===== src/rtl/decoder_pkg.sv =====
// Shared types and helpers for the decoder scheduler slice.
package decoder_pkg;

  localparam int CODE_W = 7;

  typedef enum logic [1:0] {
    IDLE = 2'd0,
    WAIT = 2'd1,
    RESP = 2'd2
  } state_e;

  // Pointer after grant g, wrapping at n; n need not be a power of two.
  function automatic int unsigned rr_next(input int unsigned g, input int unsigned n);
    return (g + 32'd1 >= n) ? 32'd0 : g + 32'd1;
  endfunction

endpackage


===== src/rtl/decoder_rr_arb.sv =====
// Combinational round-robin picker: first set request at or after rr_ptr, with wrap.
module decoder_rr_arb #(
  parameter int NUM_REQ = 4,
  parameter int ID_W    = $clog2(NUM_REQ)
) (
  input  logic [NUM_REQ-1:0] req,
  input  logic [ID_W-1:0]    rr_ptr,
  output logic [ID_W-1:0]    gnt,
  output logic               any_req
);

  int              idx;
  logic [ID_W-1:0] idx_w;

  // Scan offsets from farthest to nearest so the nearest set bit wins last.
  always_comb begin
    gnt     = '0;
    any_req = 1'b0;
    idx     = 0;
    idx_w   = '0;
    for (int k = NUM_REQ - 1; k >= 0; k--) begin
      idx   = (int'(rr_ptr) + k) % NUM_REQ;
      idx_w = ID_W'(idx);
      if (req[idx_w]) begin
        gnt     = idx_w;
        any_req = 1'b1;
      end
    end
  end

endmodule


===== src/rtl/decoder_sched.sv =====
// Round-robin scheduler sharing one combinational decoder between requesters.
module decoder_sched
  import decoder_pkg::*;
#(
  parameter int NUM_REQ = 4,
  parameter int ID_W    = $clog2(NUM_REQ),
  parameter int OUT_W   = 8,
  parameter int SETTLE  = 2
) (
  input  logic                           clock,
  input  logic                           reset,
  input  logic [NUM_REQ-1:0]             req_valid,
  input  logic [NUM_REQ-1:0][CODE_W-1:0] req_data,
  output logic [NUM_REQ-1:0]             req_ready,
  output logic [CODE_W-1:0]              dec_in,
  input  logic [OUT_W-1:0]               dec_out,
  output logic                           resp_valid,
  input  logic                           resp_ready,
  output logic [OUT_W-1:0]               resp_data,
  output logic [ID_W-1:0]                resp_id,
  output logic                           busy
);

  // Counter only needs to hold SETTLE-1.
  localparam int CNT_W = (SETTLE > 1) ? $clog2(SETTLE) : 1;

  state_e           state_q, state_d;
  logic [ID_W-1:0]  rr_ptr, gnt, gnt_q;
  logic             any_req;
  logic [CNT_W-1:0] cnt;

  decoder_rr_arb #(.NUM_REQ(NUM_REQ), .ID_W(ID_W)) u_arb (
    .req     (req_valid),
    .rr_ptr  (rr_ptr),
    .gnt     (gnt),
    .any_req (any_req)
  );

  // State register.
  always_ff @(posedge clock or posedge reset) begin
    if (reset) state_q <= IDLE;
    else       state_q <= state_d;
  end

  // Next state and accept strobe; ready is held low while reset is asserted.
  always_comb begin
    state_d   = state_q;
    req_ready = '0;
    case (state_q)
      IDLE: if (any_req && !reset) begin
        req_ready = NUM_REQ'(1) << gnt;
        state_d   = WAIT;
      end
      WAIT: if (cnt == '0) state_d = RESP;
      RESP: if (resp_ready) state_d = IDLE;
      default: state_d = IDLE;
    endcase
  end

  // Datapath: latch the granted code, count settle cycles, capture and hand off.
  always_ff @(posedge clock or posedge reset) begin
    if (reset) begin
      rr_ptr     <= '0;
      dec_in     <= '0;
      gnt_q      <= '0;
      cnt        <= '0;
      resp_valid <= 1'b0;
      resp_data  <= '0;
      resp_id    <= '0;
    end else begin
      case (state_q)
        IDLE: if (any_req) begin
          dec_in <= req_data[gnt];
          gnt_q  <= gnt;
          cnt    <= CNT_W'(SETTLE - 1);
        end
        WAIT: if (cnt != '0) begin
          cnt <= cnt - 1'b1;
        end else begin
          resp_data  <= dec_out;
          resp_id    <= gnt_q;
          resp_valid <= 1'b1;
        end
        RESP: if (resp_ready) begin
          resp_valid <= 1'b0;
          rr_ptr     <= ID_W'(rr_next(32'(gnt_q), NUM_REQ));
        end
        default: ;
      endcase
    end
  end

  assign busy = (state_q != IDLE);

endmodule


===== config.mk =====
export PLATFORM = ihp-sg13g2
export DESIGN_NAME = decoder_sched
export DESIGN_NICKNAME = d
export VERILOG_FILES = /design/src/rtl/decoder_pkg.sv /design/src/rtl/decoder_rr_arb.sv /design/src/rtl/decoder_sched.sv
export SDC_FILE = /design/constraint.sdc
export NUM_CORES = 1
export LEC_CHECK = 0
export BUFFER_PORTS_ARGS = -buffer_cell sg13g2_buf_2
export CAP_MARGIN = 30
export CORE_AREA = 24 24 94 97
export DETAILED_ROUTE_END_ITERATION = 10
export DIE_AREA = 0 0 118 121
export PLACE_DENSITY = 0.82
export SKIP_CTS_REPAIR_TIMING = 1
export SLEW_MARGIN = 20
export SYNTH_ARGS = -nofsm -noshare
export SYNTH_HDL_FRONTEND = slang
export SYNTH_SLANG_ARGS = --single-unit

===== constraint.sdc =====
create_clock -name clock -period 1.8 [get_ports clock]
set_clock_uncertainty 0.15 [all_clocks]
set_input_delay 0.09 -clock clock [delete_from_list [all_inputs] [get_ports clock]]
set_output_delay 0.09 -clock clock [all_outputs]
set_load 0.03 [all_outputs]

==> flow_summary.yaml <==
timing:
  final_number_of_hold_violating_endpoints: 1
  tns_ps: 0
  hold_slack_ps: -3.29
  rel_slew_slack: 0.849
  max_slew.worst_pin.slew_ps: 379
  achievable-frequency_mhz: 659
  period_minus_slack_ps: 1520
  period_share: 0.843
  setup_repair_after_global_routing_missed_its_margin: "no"
  setup_viol_count_final: 0
  max_fanout_violation_count: 0
  final-max-slew-violation-count: 0
global_routing:
  first_global_vias: 1379
  grt_util_all_layers: 0.0598
  number_of_antenna_violations_at_the_first_check_in_global_routing: 0
  grt_first_pass_wirelength_mm: 9.27
  grt_max_degree: 9
  grt-ovfl-total: 0
finish:
  fillers: 209
  post_route_cells_drive_above_1_share: 0.316
  multiInputGateArea_um2: 1040
  antenna_cells: 0
  area_growth_syn_to_layout_pct: 41.8
  fin_nets: 273
  seqCellArea_um2: 1220
power:
  worst_ir_drop_vdd_uv: 6570
  power.leakage_uw: 0.111
  power_density_nw_per_um2: 730
die:
  initial_core_util: 0.510
  core_area_um2: 4740
  boundaryPins: 66
  well_tap_count: 0
  die_y_um: 121
  die_width_um: 118
  die_outline_area_um2: 14300
  rows: 18
critical_path:
  critical_path.endpoint_type: "primary output"
  timing.critical_path.fanout_max: 6
  critical_path_arrival_ps: 1280
  reg2reg_depth: 6
  crit_type: "reg2out"
  cp.required_ps: 1560
  startpoint_type: "flip-flop"
clock_network:
  tritoncts.num_buffers: 5
  clk_transition_reported_paths_ps: 50
  cts_buffer_depth: 2
  tritoncts: "done"
  htree_levels: 2
  cts_num_sinks: 25
  cts_root_buffer: "sg13g2_buf_4"
  latest_clock_arrival_within_the_worst_skew_pair_ps: 190
route:
  routed_wl_mm: 6.64
  route.vias.total: 1401
  routed_via_count_divided_by_cell_count: 6.06
  wl_per_cell_um: 28.7
  ant_nets: 0
  drt_iter0_markers: 81
  drtPass1Iterations: 4
  route.detailed.drc: 0
logic_synthesis:
  synth_cells: 136
  synth_nets: 179
  synth_top_cells_by_count: "sg13g2_dfrbpq_1, sg13g2_a221oi_1, sg13g2_and2_1"
  synth_largest_type_area_fraction: 0.508
  syn-cell-area_um2: 2410
  synth_area_leaders: "sg13g2_dfrbpq_1, sg13g2_a221oi_1, sg13g2_mux2_1, sg13g2_and2_1, sg13g2_nand2_1"
  ffs_latches_synth: 25
  ys_types: 25
  synthFlopType: "sg13g2_dfrbpq_1"
  sequential_area_share_after_synthesis: 0.508
  ys_warn_count: 1
  yosysMostFrequentCell: "sg13g2_dfrbpq_1"
  synth_area_per_cell_um2: 17.7
  yosysTopAreaCell: "sg13g2_dfrbpq_1"
placed_design:
  placer_congestion_estimate: 0.597
  port-buffer-count: 65
  dp.final_hpwl_mm: 5.00
status:
  violations: "negative hold slack"
  outcome: "complete, but fails checks"
min_path:
  hold_depth: 3
  hp-class: "in2reg"
run:
  maxCapViolations: 0
-- layout make-up --
type                            instances  area share
Clock buffer                            5      0.0212
Clock inverter                          3     0.00477
Inverter                               12      0.0196
Multi-Input combinational cell         91       0.304
Sequential cell                        25       0.358
Timing Repair Buffer                   95       0.292
-- layout by cell type (no fill, tap or decap), types with 8 or more instances in the layout --
cell / count
sg13g2_buf_2: 66
sg13g2_mux2_1: 12
sg13g2_nand2_1: 9
sg13g2_and2_1: 13
sg13g2_dfrbpq_1: 25
sg13g2_dlygate4sd3_1: 21
sg13g2_a221oi_1: 15
sg13g2_buf_1: 8
sg13g2_inv_1: 14
-- worst paths after layout --
kind	from	to	slack, ps
min reg2reg	dec_in[4]	dec_in[4]	160
max	rr_ptr[1]	req_ready[3]	280
max reg2reg	rr_ptr[1]	dec_in[2]	350
max in group asynchronous	reset	resp_data[1]	950
min	req_data[6]	dec_in[6]	-3
min in group asynchronous	reset	rr_ptr[1]	140
-- state kept, by name, summed over array words and instances, names as in the netlist --
register / cells
resp_data: 8
dec_in: 7
gnt_q: 2
resp_id: 2
rr_ptr: 2
state_q: 2
cnt: 1
resp_valid: 1
-- power by group --
| group | switching, µW | internal, µW |
|---|---|---|
| clock network | 121 | 108 |
| logic | 604 | 432 |
| registers | 104 | 1130 |
| total | 830 | 1670 |
-- critical path, stage by stage, from the launching register on --
cell	delay [ps]
sg13g2_dfrbpq_1	250
sg13g2_mux2_1	180
sg13g2_nand2_1	60
sg13g2_nand3_1	210
sg13g2_nor4_1	210
sg13g2_buf_2	170
-- cell families (layout without fill, tap and decap cells) --
logic type | count (synthesis) | count (layout) | synth area share
AND/OR/NAND/NOR | 45 | 45 | 0.168
multiplexers | 12 | 12 | 0.0902
XOR/XNOR | 1 | 1 | 0.00602
AO/OA/AOI/OAI | 33 | 33 | 0.168
buffers and inverters | 20 | 115 | 0.0609
flip-flops | 25 | 25 | 0.508
-- metal layers --
| layer | wire length [µm] | GRT usage | vias up |
|---|---|---|---|
| Metal2 | 3280 | 0.137 | 663 |
| Metal1 | - | - | 700 |
| Metal4 | 196 | 0 | 0 |
| Metal3 | 3160 | 0.105 | 38 |
| Metal5 | 0 | 0 | - |
-- metrics by stage --
| stage | std cells | area, µm² | setup slack [ps] | utilization | power [µW] |
|---|---|---|---|---|---|
| final | 231 | 3420 | 283 | 0.723 | 2500 |
| after global routing | 231 | 3420 | 157 | 0.723 | 2640 |
| after CTS | 210 | 3080 | 279 | 0.650 | 2480 |
| after detailed placement | 202 | 2990 | 393 | 0.631 | 2240 |
| after global placement | 202 | 2990 | 447 | 0.631 | 2210 |
| after floorplan | 136 | 2410 | 367 | - | 1920 |
Power figures use the tool's default switching activity.
